File: src/rtl/trng_pkg.sv
// ============================================================================
//  Module   : trng_pkg
//  Purpose  : Shared state encoding and default parameters for trng_ctrl.
//  Revision : 1.0 - initial release
// ============================================================================
`default_nettype none

package trng_pkg;

    typedef enum logic [1:0] {
        IDLE   = 2'd0,
        WARMUP = 2'd1,
        RUN    = 2'd2,
        FAULT  = 2'd3
    } state_t;

    localparam int c_WORD_W_DEF   = 32;
    localparam int c_WARMUP_DEF   = 64;
    localparam int c_RC_LIMIT_DEF = 34;
    localparam int c_DROP_W_DEF   = 8;

endpackage

`default_nettype wire

File: src/rtl/trng_rc_health.sv
// ============================================================================
//  Module   : trng_rc_health
//  Purpose  : Repetition-count health test; trip flags the bit that completes
//             a run of RC_LIMIT identical bits.
//  Revision : 1.0 - initial release
// ============================================================================
`default_nettype none

module trng_rc_health
    import trng_pkg::*;
#(
    parameter int RC_LIMIT = c_RC_LIMIT_DEF
) (
    input  logic clk,
    input  logic reset,
    input  logic clr,
    input  logic bit_valid,
    input  logic bit_in,
    output logic trip
);

    localparam int c_CW = $clog2(RC_LIMIT + 1);

    logic [c_CW-1:0] r_cnt;
    logic            r_last;
    logic [c_CW-1:0] w_cnt_nxt;

    // A zero count marks "no previous bit", so the first bit always starts a run of 1.
    always_comb begin
        w_cnt_nxt = r_cnt;
        if (bit_valid) begin
            if ((r_cnt != '0) && (bit_in == r_last)) begin
                if (r_cnt != c_CW'(RC_LIMIT)) begin
                    w_cnt_nxt = r_cnt + c_CW'(1);
                end
            end else begin
                w_cnt_nxt = c_CW'(1);
            end
        end
    end

    assign trip = bit_valid && (w_cnt_nxt == c_CW'(RC_LIMIT));

    always_ff @(posedge clk or posedge reset) begin
        if (reset) begin
            r_cnt  <= '0;
            r_last <= 1'b0;
        end else if (clr) begin
            r_cnt  <= '0;
            r_last <= 1'b0;
        end else if (bit_valid) begin
            r_cnt  <= w_cnt_nxt;
            r_last <= bit_in;
        end
    end

endmodule

`default_nettype wire

File: src/rtl/trng_ctrl.sv
// ============================================================================
//  Module   : trng_ctrl
//  Purpose  : Sequencer, warm-up discard, word packer and valid/ready output
//             scheduler for the trng core. Optional TRNG_CTRL_ONES_CNT_EN adds
//             the word_ones population-count output.
//  Revision : 1.0 - initial release
// ============================================================================
`default_nettype none

module trng_ctrl
    import trng_pkg::*;
#(
    parameter int WORD_W   = c_WORD_W_DEF,
    parameter int WARMUP   = c_WARMUP_DEF,
    parameter int RC_LIMIT = c_RC_LIMIT_DEF,
    parameter int DROP_W   = c_DROP_W_DEF
) (
    input  logic                       clk,
    input  logic                       reset,
    input  logic                       enable,
    input  logic                       clear_fault,
    output logic                       trng_reset,
    input  logic                       trng_out_valid,
    input  logic                       trng_out,
    output logic                       word_valid,
    input  logic                       word_ready,
    output logic [WORD_W-1:0]          word_data,
`ifdef TRNG_CTRL_ONES_CNT_EN
    output logic [$clog2(WORD_W+1)-1:0] word_ones,
`endif
    output logic                       fault,
    output logic                       busy,
    output logic [DROP_W-1:0]          drop_cnt
);

    localparam int c_PCW     = $clog2(WORD_W);
    localparam int c_WUW     = (WARMUP > 0) ? $clog2(WARMUP + 1) : 1;
    localparam int c_WU_LAST = (WARMUP > 0) ? (WARMUP - 1) : 0;

    state_t              r_state;
    state_t              w_state_nxt;
    logic [c_WUW-1:0]    r_wu_cnt;
    logic [WORD_W-1:0]   r_pack;
    logic [c_PCW-1:0]    r_pack_cnt;
    logic                r_trng_reset;
    logic                r_word_valid;
    logic [WORD_W-1:0]   r_word_data;
    logic                r_fault;
    logic                r_busy;
    logic [DROP_W-1:0]   r_drop_cnt;

    logic                w_bit_run;
    logic                w_trip;
    logic                w_last_bit;
    logic                w_complete;
    logic                w_load;
    logic                w_drop;
    logic                w_xfer;
    logic [WORD_W-1:0]   w_word;

    // Bits only reach the packer and health test while running and still enabled.
    assign w_bit_run  = (r_state == trng_pkg::RUN) && enable && trng_out_valid;
    assign w_last_bit = (r_pack_cnt == c_PCW'(WORD_W - 1));
    assign w_word     = r_pack | (WORD_W'(trng_out) << r_pack_cnt);
    assign w_complete = w_bit_run && !w_trip && w_last_bit;
    assign w_xfer     = r_word_valid && word_ready;
    assign w_load     = w_complete && (!r_word_valid || word_ready);
    assign w_drop     = w_complete && !w_load;

    trng_rc_health #(
        .RC_LIMIT (RC_LIMIT)
    ) u_rc_health (
        .clk       (clk),
        .reset     (reset),
        .clr       (r_state == trng_pkg::IDLE),
        .bit_valid (w_bit_run),
        .bit_in    (trng_out),
        .trip      (w_trip)
    );

    always_comb begin
        w_state_nxt = r_state;
        unique case (r_state)
            trng_pkg::IDLE: begin
                if (enable) w_state_nxt = trng_pkg::WARMUP;
            end
            trng_pkg::WARMUP: begin
                if (!enable) begin
                    w_state_nxt = trng_pkg::IDLE;
                end else if (WARMUP == 0) begin
                    w_state_nxt = trng_pkg::RUN;
                end else if (trng_out_valid && (r_wu_cnt == c_WUW'(c_WU_LAST))) begin
                    w_state_nxt = trng_pkg::RUN;
                end
            end
            trng_pkg::RUN: begin
                if (!enable)     w_state_nxt = trng_pkg::IDLE;
                else if (w_trip) w_state_nxt = trng_pkg::FAULT;
            end
            trng_pkg::FAULT: begin
                if (clear_fault) w_state_nxt = trng_pkg::IDLE;
            end
        endcase
    end

`ifdef TRNG_CTRL_ONES_CNT_EN
    localparam int c_OW = $clog2(WORD_W + 1);
    logic [c_OW-1:0] r_ones_acc;
    logic [c_OW-1:0] r_word_ones;
    logic [c_OW-1:0] w_ones_nxt;

    assign w_ones_nxt = r_ones_acc + c_OW'(trng_out);
    assign word_ones  = r_word_ones;

    // Running count mirrors the pack register: cleared whenever the pack is.
    always_ff @(posedge clk or posedge reset) begin
        if (reset) begin
            r_ones_acc  <= '0;
            r_word_ones <= '0;
        end else begin
            if (r_state != trng_pkg::RUN || !enable || w_trip) begin
                r_ones_acc <= '0;
            end else if (trng_out_valid) begin
                r_ones_acc <= w_last_bit ? '0 : w_ones_nxt;
            end
            if (w_load) r_word_ones <= w_ones_nxt;
        end
    end
`endif

    always_ff @(posedge clk or posedge reset) begin
        if (reset) begin
            r_state      <= trng_pkg::IDLE;
            r_trng_reset <= 1'b1;
            r_fault      <= 1'b0;
            r_busy       <= 1'b0;
            r_wu_cnt     <= '0;
            r_pack       <= '0;
            r_pack_cnt   <= '0;
            r_word_valid <= 1'b0;
            r_word_data  <= '0;
            r_drop_cnt   <= '0;
        end else begin
            r_state      <= w_state_nxt;
            r_trng_reset <= (w_state_nxt == trng_pkg::IDLE) || (w_state_nxt == trng_pkg::FAULT);
            r_fault      <= (w_state_nxt == trng_pkg::FAULT);
            r_busy       <= (w_state_nxt == trng_pkg::WARMUP) || (w_state_nxt == trng_pkg::RUN);

            case (r_state)
                trng_pkg::IDLE: begin
                    if (enable) begin
                        r_wu_cnt   <= '0;
                        r_pack     <= '0;
                        r_pack_cnt <= '0;
                    end
                end
                trng_pkg::WARMUP: begin
                    if (enable && trng_out_valid) r_wu_cnt <= r_wu_cnt + c_WUW'(1);
                end
                trng_pkg::RUN: begin
                    if (!enable || w_trip) begin
                        r_pack     <= '0;
                        r_pack_cnt <= '0;
                    end else if (trng_out_valid) begin
                        if (w_last_bit) begin
                            r_pack     <= '0;
                            r_pack_cnt <= '0;
                        end else begin
                            r_pack     <= w_word;
                            r_pack_cnt <= r_pack_cnt + c_PCW'(1);
                        end
                    end
                end
                default: begin
                    r_pack     <= '0;
                    r_pack_cnt <= '0;
                end
            endcase

            if (w_load) begin
                r_word_valid <= 1'b1;
                r_word_data  <= w_word;
            end else if (w_xfer) begin
                r_word_valid <= 1'b0;
            end

            if (w_drop && (r_drop_cnt != '1)) r_drop_cnt <= r_drop_cnt + DROP_W'(1);
        end
    end

    assign trng_reset = r_trng_reset;
    assign word_valid = r_word_valid;
    assign word_data  = r_word_data;
    assign fault      = r_fault;
    assign busy       = r_busy;
    assign drop_cnt   = r_drop_cnt;

endmodule

`default_nettype wire

File: config.mk
export PLATFORM = ihp-sg13g2
export DESIGN_NAME = trng_ctrl
export DESIGN_NICKNAME = d
export VERILOG_FILES = /design/src/rtl/trng_pkg.sv /design/src/rtl/trng_rc_health.sv /design/src/rtl/trng_ctrl.sv
export SDC_FILE = /design/constraint.sdc
export NUM_CORES = 1
export LEC_CHECK = 0
export BUFFER_PORTS_ARGS = -buffer_cell sg13g2_buf_2
export CAP_MARGIN = 10
export CELL_PAD_IN_SITES_DETAIL_PLACEMENT = 0
export CELL_PAD_IN_SITES_GLOBAL_PLACEMENT = 1
export CORE_ASPECT_RATIO = 0.8
export CORE_MARGIN = 25
export CORE_UTILIZATION = 42
export CTS_CLUSTER_SIZE = 5
export DETAILED_ROUTE_END_ITERATION = 8
export GPL_ROUTABILITY_DRIVEN = 0
export PLACE_DENSITY = 0.76
export SKIP_LAST_GASP = 1
export SLEW_MARGIN = 0
export SYNTH_ARGS = -nofsm -noshare
export SYNTH_HDL_FRONTEND = slang
export SYNTH_HIERARCHICAL = 1
export SYNTH_SLANG_ARGS = --single-unit
export TNS_END_PERCENT = 30
File: constraint.sdc
create_clock -name clk -period 2.1 [get_ports clk]
set_clock_uncertainty 0.2 [all_clocks]
set_input_delay 0.21 -clock clk [delete_from_list [all_inputs] [get_ports clk]]
set_output_delay 0.21 -clock clk [all_outputs]
set_load 0.01 [all_outputs]
==> impl_metrics.py, run 1 <==
metrics = {
    "run_status": {
        "status": "complete, but fails checks",
        "violations": "max-fanout violations",
    },
    "sta": {
        "tightest_slew_ps": 512.0,
        "final-hold-violation-count": 0,
        "setup_violations": 0,
        "slew_violations": 0,
        "finalCriticalPeriod_ps": 2024,
        "rsz0062_at_grt": "yes",
        "max_freq_ghz": 0.4940,
        "slew_headroom_pct": 79.58,
        "timing.setup.tns_ps": 0,
        "drv_fanout": 1,
        "min_period_over_period_pct": 96.40,
    },
    "floorplanning": {
        "die_w_um": 210.9,
        "rows": 33,
        "core_um2": 20000,
        "fp.dieH_um": 178.7,
        "start_util_pct": 43.51,
        "ios": 51,
        "well_tap_count": 0,
        "dieArea_um2": 37700,
    },
    "drt": {
        "vias_per_cell": 6.229,
        "wl_mm": 16.36,
        "drc": 0,
        "via_count": 3650,
        "metal4_length_um": 227,
        "postRouteAntennaNets": 0,
        "wl_per_cell_um": 27.92,
        "firstDrtPassIters": 4,
        "routed-wl-metal3_mm": 7.878,
        "drt_first_iter_violations": 242,
        "wl_metal2_mm": 8.257,
    },
    "logic_synthesis": {
        "yosys_warnings": 4,
        "yosysSeqAreaShare_pct": 54.61,
        "synth.avg_cell_area_um2": 18.96,
        "synth_area_leader_cell": "dfrbpq_1",
        "synth.most_common_cell": "dfrbpq_1",
        "syn_inst": 459,
        "yosysTopAreaCellShare_pct": 54.61,
        "ys.flop_type": "dfrbpq_1",
        "synthTopCellsByCount": "dfrbpq_1 (97), a21o_1 (71), nor2_1 (42)",
        "netlist_area_um2": 8702,
        "synth_cell_types": 33,
        "syn-num-nets": 466,
        "synth_area_leaders": "dfrbpq_1 (55%), a21o_1 (10%), mux2_1 (7.9%)",
        "synth-seq-cells": 97,
    },
    "critical_path": {
        "cp-start-kind": "register",
        "endpoint_kind": "register",
        "reg2reg_depth": 12,
        "r2r-end": "word_data[6]",
        "arrival_ps": 2000,
        "critPathRequiredTime_ps": 2080,
        "crit_fanout": 8,
        "crit_type": "reg2reg",
        "rrSetupSlack_ps": 80,
        "r2r_start": "r_state[1]",
    },
    "run": {
        "max_cap_viol_count": 0,
    },
    "hold_path": {
        "whs_path_depth": 4,
        "holdCritPathClass": "in2reg",
        "whs_endpoint": "r_wu_cnt[1]",
        "hp-start": "trng_out_valid",
    },
    "power_and_ir_drop": {
        "p_total_uw": 4324,
        "ir_worst_vdd_uv": 5161,
        "powerDensity_nw_per_um2": 411.8,
        "p_leak_uw": 0.6585,
    },
    "cts": {
        "htreeDepth": 4,
        "cts_made_buffers": 17,
        "insertion_delay_ps": 300,
        "cts_max_path_buffers": 2,
        "clk_pin_slew_ps": 30,
        "cts_root_buffer": "buf_8",
        "clock-sinks": 97,
        "cts_tree": "done",
    },
    "layout": {
        "regArea_um2": 4754,
        "layout.cells.non_filler": 586,
        "nets": 580,
        "multi_input_area_um2": 3611,
        "drive_gt1_share_pct": 16.55,
        "fill_cells": 1109,
        "area_delta_synth_final_pct": 20.66,
        "antennaDiodeCount": 0,
    },
    "place": {
        "hpwlAfterDp_mm": 12.02,
        "portBuffers": 50,
        "dp_cells": 540,
    },
    "global_route": {
        "antenna_found_initial": 0,
        "grt_max_degree": 17,
        "overflow": 0,
        "grt_pass1_wl_mm": 26.09,
        "grt_util_all_layers_pct": 6.017,
        "grt_pass1_vias": 3893,
    },
}
[through the flow]
step	hold WS, ps	area, µm²	utilization (%)	setup WS [ps]
floorplan	54.42	8715	-	1.909
detailed placement	69.31	9422	47.11	-51.94
CTS	7.162	10330	51.68	3.182
finish	17.26	10500	52.50	75.54
global placement	65.13	9422	47.11	19.66
global route	23.62	10500	52.50	-82.68
[critical path, stage by stage, from the launching register on]
cell	delay, ps
dfrbpq_2	210
nand3b_1	140
nor2_2	90
and4_2	190
a221oi_1	110
nor4_2	180
nor4_2	70
inv_2	40
nand3b_1	130
nor3_2	170
buf_2	130
buf_8	90
mux2_1	160
[what timing repair did]
action	in CTS	in global routing
gates resized for setup	0	12
endpoints found under the setup margin	0	77
endpoints found under the hold margin	9	0
hold buffers	5	0
setup buffers	0	9
[state kept, by name (all words and copies together), names as in the netlist, 2 cells and up]
register,count
drop_cnt,8
r_pack,32
r_pack_cnt,5
r_state,2
r_wu_cnt,7
u_rc_health/r_cnt,6
word_data,32
[cell families (layout without fill, tap and decap cells)]
kind of cell,after synthesis,in the layout,synth area share [%]
AND/OR/NAND/NOR,176,176,18.54
AO/OA/AOI/OAI,103,103,13.80
flip-flops,97,97,54.61
multiplexers,39,39,8.153
buffers and inverters,39,166,4.066
XOR/XNOR,5,5,0.8340
[placed cells by master, fill, tap and decap left out]
cell type | netlist | routed
buf_2 | 2 | 58
or4_1 | 4 | 4
nor3_2 | 2 | 2
and3_1 | 2 | 2
nor2b_1 | 6 | 6
a21oi_1 | 11 | 11
and4_2 | 1 | 1
inv_4 | 0 | 1
mux2_2 | 1 | 1
a22oi_1 | 2 | 2
inv_1 | 16 | 28
nand3_1 | 15 | 15
nor4_2 | 1 | 2
buf_8 | 5 | 11
nand4_1 | 8 | 8
dfrbpq_2 | 0 | 1
and4_1 | 4 | 4
or2_1 | 9 | 9
dfrbpq_1 | 97 | 96
and2_1 | 9 | 9
inv_2 | 0 | 2
nand2b_1 | 14 | 14
a221oi_1 | 1 | 1
dlygate4sd3_1 | 0 | 5
buf_16 | 0 | 17
o21ai_1 | 18 | 18
mux2_1 | 38 | 38
buf_1 | 14 | 44
xnor2_1 | 4 | 4
xor2_1 | 1 | 1
a21o_1 | 71 | 71
or3_1 | 3 | 3
nor2_2 | 0 | 1
nor4_1 | 6 | 5
nand2_1 | 28 | 28
nor2_1 | 42 | 41
nor3_1 | 16 | 16
nand3b_1 | 6 | 6
[where the power goes]
part           switching, µW  internal [µW]
Clock                    572           1160
Combinational           56.6           28.1
Sequential              3.11           2500
[layout make-up]
class	instances	area share [%]
sequential	97	45.27
inverter	16	0.9158
multi-input combinational	323	34.39
clock buffer	17	7.137
clock inverter	15	0.7776
timing repair buffer	118	11.51
[worst max-delay path by stage]
stage / from / end / cells after the start
after floorplan: trng_out_valid / word_data[23] / 13
after global placement: enable / word_data[26] / 13
after detailed placement: enable / word_data[6] / 13
after CTS: r_state[1] / word_data[6] / 12
after global routing: r_state[1] / word_data[14] / 12
final: r_state[1] / word_data[6] / 12
[layer usage]
metal	global-route usage, %	share of wire, %	up-vias
Metal1	-	-	1930
Metal2	14.04	50	1683
Metal3	10.42	48	37
Metal4	0.01187	1.4	0
Metal5	0	0	-
No activity file was read; power rests on OpenSTA's default activity.
==> inputs of run 2 (changes only) <==
CTS_BUF_LIST = sg13g2_buf_2 sg13g2_buf_4 sg13g2_buf_8   (was not set)
TNS_END_PERCENT = 10   (was 30)
==> run 2 against run 1 <==
The flow still finishes with violations (max-fanout violations). Design area shrank 4.2%. Die area stayed put. Count of clock-buffer cells in the layout did not move. Cell count decreased by 0.68%. Critical path depth is the same. Non-clock buffer count is 4 lower. Fmax decreased by 0.38%. Core utilization is 2.2 points lower. Clock power shrank 36%. Total power is 15% lower. Via count rose by 0.79%. Hold slack gained 7.3 ps. Critical path type unchanged.
==> impl_metrics.py, run 2 (same netlist as run 1, synthesis figures left out) <==
metrics = {
    "cts": {
        "htreeDepth": 4,
        "clock-sinks": 97,
        "cts_max_path_buffers": 2,
        "insertion_delay_ps": 230,
        "cts_made_buffers": 17,
        "cts_root_buffer": "buf_8",
        "cts_tree": "done",
        "clk_pin_slew_ps": 30,
    },
    "sta": {
        "slew_headroom_pct": 79.52,
        "drv_fanout": 1,
        "final-hold-violation-count": 0,
        "tightest_slew_ps": 513.5,
        "rsz0062_at_grt": "yes",
        "finalCriticalPeriod_ps": 2032,
        "max_freq_ghz": 0.4921,
        "slew_violations": 0,
        "setup_violations": 0,
        "min_period_over_period_pct": 96.77,
    },
    "drt": {
        "drc": 0,
        "vias_per_cell": 6.321,
        "wl_per_cell_um": 28.02,
        "postRouteAntennaNets": 0,
        "via_count": 3679,
        "drt_first_iter_violations": 211,
        "wl_mm": 16.31,
        "firstDrtPassIters": 4,
    },
    "floorplanning": {
        "core_um2": 20000,
        "fp.dieH_um": 178.7,
        "dieArea_um2": 37700,
        "start_util_pct": 43.51,
        "rows": 33,
        "die_w_um": 210.9,
        "ios": 51,
        "well_tap_count": 0,
    },
    "critical_path": {
        "endpoint_kind": "register",
        "crit_type": "reg2reg",
        "critPathRequiredTime_ps": 2010,
        "arrival_ps": 1950,
        "crit_fanout": 8,
        "cp-start-kind": "register",
    },
    "run_status": {
        "status": "complete, but fails checks",
        "violations": "max-fanout violations",
    },
    "place": {
        "dp_cells": 540,
        "portBuffers": 50,
        "placed_area_um2": 9422,
        "hpwlAfterDp_mm": 12.02,
    },
    "global_route": {
        "overflow": 0,
        "grt_pass1_wl_mm": 25.96,
        "grt_pass1_vias": 3878,
        "grt_max_degree": 17,
        "grt_util_all_layers_pct": 5.961,
        "antenna_found_initial": 0,
    },
    "layout": {
        "stdcell_area_um2": 10060,
        "area_delta_synth_final_pct": 15.58,
        "layout_commonest_cell": "dfrbpq_1",
        "drive_gt1_share_pct": 16.67,
        "layout_common_cells": "dfrbpq_1 (96), a21o_1 (71), buf_2 (60)",
        "antennaDiodeCount": 0,
        "layout.cells.non_filler": 582,
        "nets": 576,
    },
    "hold_path": {
        "holdCritPathClass": "in2reg",
    },
    "run": {
        "max_cap_viol_count": 0,
    },
    "power_and_ir_drop": {
        "powerDensity_nw_per_um2": 365.7,
        "ir_worst_vdd_uv": 3600,
        "p_leak_uw": 0.6731,
    },
}
[run 2: path summary, 6_finish.rpt]
check | to | start | cells past startpoint | slack (ps)
worst max register to register | word_data[4] | r_state[1] | 12 | 70
max in group asynchronous | r_pack[22] | reset | 4 | 1050
worst max-delay path | word_data[4] | r_state[1] | 12 | 70
worst min register to register | r_pack[31] | r_pack[31] | 1 | 80
worst min-delay path | u_rc_health/r_last | trng_out | 3 | 20
min in group asynchronous | r_pack[2] | reset | 2 | 70
[run 2: report_power, final]
group          internal, µW  switching (µW)  total, µW
logic                  24.2            56.1       80.4
registers              2500            3.14       2500
clock network           612             483       1100
[run 2: what timing repair did]
action / 4_1_cts / 5_1_grt
resized for setup: 1 / 8
setup endpoints to repair: 10 / 77
hold buffers: 1 / 0
hold endpoints to repair: 1 / 0
setup buffers: 0 / 9
pin swaps: 1 / 7
[run 2: stage by stage]
stage	setup TNS [ps]	setup WS, ps	util, %	hold WS, ps	power (µW)
floorplan	0	1.909	-	54.42	2575
global placement	0	19.66	47.11	65.13	2607
detailed placement	-920.6	-51.94	47.11	69.31	2608
CTS	0	29.34	49.66	9.656	3701
global route	-2950	-77.55	50.29	30.64	3786
finish	0	67.78	50.29	24.55	3678
[run 2: area by class of cell]
cell class | count | area (µm²)
sequential | 97 | 4754
clock inverter | 15 | 81.65
inverter | 16 | 96.16
timing repair buffer | 114 | 1114
clock buffer | 17 | 401.0
multi-input combinational | 323 | 3611
fill | 1142 | 9941
[run 2: per-layer routing]
layer	global-route usage (%)	vias to the layer above	share of wire [%]	wire [µm]
Metal5	0	-	0	0
Metal2	13.99	1698	49	8067
Metal4	0.01187	0	2.3	379
Metal3	10.26	63	48	7861
Metal1	-	1918	-	-
[run 2: worst max-delay path, cell delays in order, from the launching register on]
cell      delay (ps)
dfrbpq_2         210
nand3b_1         140
nor2_2            90
and4_2           190
a221oi_1         110
nor4_2           180
nor4_2            70
inv_2             40
nand3b_1         130
nor3_2           170
buf_2            140
buf_8             90
mux2_1           160
==> inputs of run 3 (changes only) <==
PLACE_DENSITY = 0.86   (was 0.76)
==> run 3 against run 2 <==
The run still ends with max-fanout violations unresolved. Via count is 0.33% lower. Core utilization fell by 0.28 points. Sequential power hardly changed. Cell count is 0.52% lower. Critical path depth did not move. Non-clock buffer count down 3. Total power is 0.13% lower. Global-route usage shrank 0.12 points. Clock power barely moved. Critical path type unchanged. Highest routed layer unchanged.
==> impl_metrics.py, run 3 (same netlist as run 1, synthesis figures left out) <==
metrics = {
    "run_status": {
        "status": "complete, but fails checks",
        "violations": "max-fanout violations",
    },
    "sta": {
        "finalCriticalPeriod_ps": 1984,
        "min_period_over_period_pct": 94.47,
        "rsz0062_at_grt": "yes",
        "timing.setup.tns_ps": 0,
        "setup_violations": 0,
        "drv_fanout": 1,
        "final-hold-violation-count": 0,
        "slew_violations": 0,
        "tightest_slew_ps": 526.0,
        "max_freq_ghz": 0.5041,
        "slew_headroom_pct": 79.02,
    },
    "drt": {
        "drt_first_iter_violations": 186,
        "vias_per_cell": 6.333,
        "via_count": 3667,
        "drc": 0,
        "wl_per_cell_um": 27.38,
        "firstDrtPassIters": 4,
        "wl_mm": 15.86,
        "postRouteAntennaNets": 0,
    },
    "critical_path": {
        "r2r_start": "r_state[0]",
        "cp-start-kind": "register",
        "rrSetupSlack_ps": 120,
        "endpoint_kind": "register",
        "crit_fanout": 3,
        "arrival_ps": 1900,
        "r2r-end": "word_data[28]",
        "crit_type": "reg2reg",
        "critPathRequiredTime_ps": 2010,
        "reg2reg_depth": 12,
    },
    "run": {
        "max_cap_viol_count": 0,
    },
    "power_and_ir_drop": {
        "p_comb_share_pct": 2.2,
        "powerDensity_nw_per_um2": 367.3,
        "switching_power_uw": 535.8,
        "p_leak_uw": 0.6801,
        "seqPwrFrac_pct": 68.1,
        "ir_worst_vdd_uv": 4522,
        "p_int_uw": 3137,
        "swShare_pct": 14.58,
        "clkPwrFrac_pct": 29.6,
    },
    "floorplanning": {
        "rows": 33,
        "ios": 51,
        "die_w_um": 210.9,
        "core_um2": 20000,
        "well_tap_count": 0,
        "dieArea_um2": 37700,
        "start_util_pct": 43.51,
        "fp.dieH_um": 178.7,
    },
    "layout": {
        "regArea_um2": 4754,
        "antennaDiodeCount": 0,
        "area_delta_synth_final_pct": 14.93,
        "layout_commonest_cell": "dfrbpq_1",
        "layout_common_cells": "dfrbpq_1 (96), a21o_1 (71), buf_2 (59)",
        "multi_input_area_um2": 3611,
        "nets": 573,
        "fill_cells": 1129,
        "stdcell_area_um2": 10000,
        "layout.cells.non_filler": 579,
        "drive_gt1_share_pct": 16.41,
    },
    "cts": {
        "insertion_delay_ps": 230,
        "cts_max_path_buffers": 2,
        "cts_root_buffer": "buf_8",
        "htreeDepth": 4,
        "clk_pin_slew_ps": 30,
        "cts_made_buffers": 17,
        "cts_tree": "done",
        "clock-sinks": 97,
    },
    "global_route": {
        "grt_util_all_layers_pct": 5.842,
        "grt_pass1_vias": 3851,
        "antenna_found_initial": 0,
        "grt_pass1_wl_mm": 25.60,
        "grt_max_degree": 17,
        "overflow": 0,
    },
    "place": {
        "portBuffers": 50,
        "placed_area_um2": 9442,
        "hpwlAfterDp_mm": 12.01,
        "dp_cells": 544,
    },
    "hold_path": {
        "hp-start": "word_ready",
        "holdCritPathClass": "in2reg",
        "whs_path_depth": 3,
        "whs_endpoint": "word_valid",
    },
}
-- run 3: cell count changes in the layout (fill, tap and decap cells not counted), sizes merged --
cell / change
buf: -4
dlygate4sd3: +1
-- run 3: power groups by stage --
stage	Combinational (µW)	Sequential, µW	Clock (µW)
2_1_floorplan	46.0	2530	0
3_3_place_gp	77.6	2530	0
3_5_place_dp	79.8	2530	0
4_1_cts	82.5	2500	1110
5_1_grt	92.4	2500	1180
6_report	82.1	2500	1090
-- run 3: worst max-delay path by stage --
stage	start	endpoint	slack [ps]	cells after the start
finish	r_state[0]	word_data[28]	120	12
global route	r_state[0]	word_data[28]	-4	12
floorplan	trng_out_valid	word_data[23]	2	13
global placement	enable	drop_cnt[6]	20	11
detailed placement	enable	drop_cnt[5]	-50	11
CTS	r_state[0]	drop_cnt[5]	40	10
-- run 3: worst max-delay path, cell delays in order (launching register included) --
cell	delay, ps
dfrbpq_1	180
nand3b_1	130
nor2_2	70
and4_2	190
a21oi_1	90
nor4_2	160
nor4_2	60
inv_1	50
nand3b_1	120
nor3_2	210
buf_2	150
buf_2	100
mux2_1	150
-- run 3: metrics by stage --
stage               total power (µW)  util [%]  setup slack, ps  hold slack [ps]
detailed placement              2608     47.21           -50.59            70.55
floorplan                       2575         -            1.909            54.42
global placement                2606     47.21            17.87            68.86
CTS                             3696     49.79            41.25            29.85
global route                    3768     50.01           -4.308            32.42
finish                          3674     50.01            116.1            39.01
-- run 3: final cells by class --
cell class                      count  share of cell area, %
Clock buffer                       17                  4.009
Clock inverter                     15                 0.8164
Inverter                           16                 0.9434
Multi-Input combinational cell    323                  36.10
Sequential cell                    97                  47.53
Timing Repair Buffer              111                  10.60
-- run 3: repair_timing --
action                                 in CTS  in global routing
endpoints found under the hold margin       2                  0
hold buffers                                2                  0
setup endpoints to repair                   0                 59
resized for setup                           0                  4
setup buffers                               0                  1
-- run 3: per-layer routing --
metal / up-vias / track usage (%) / routed length (µm)
Metal5: - / 0 / 0
Metal4: 0 / 0 / 228
Metal1: 1913 / - / -
Metal3: 50 / 9.656 / 7434
Metal2: 1704 / 14.25 / 8192
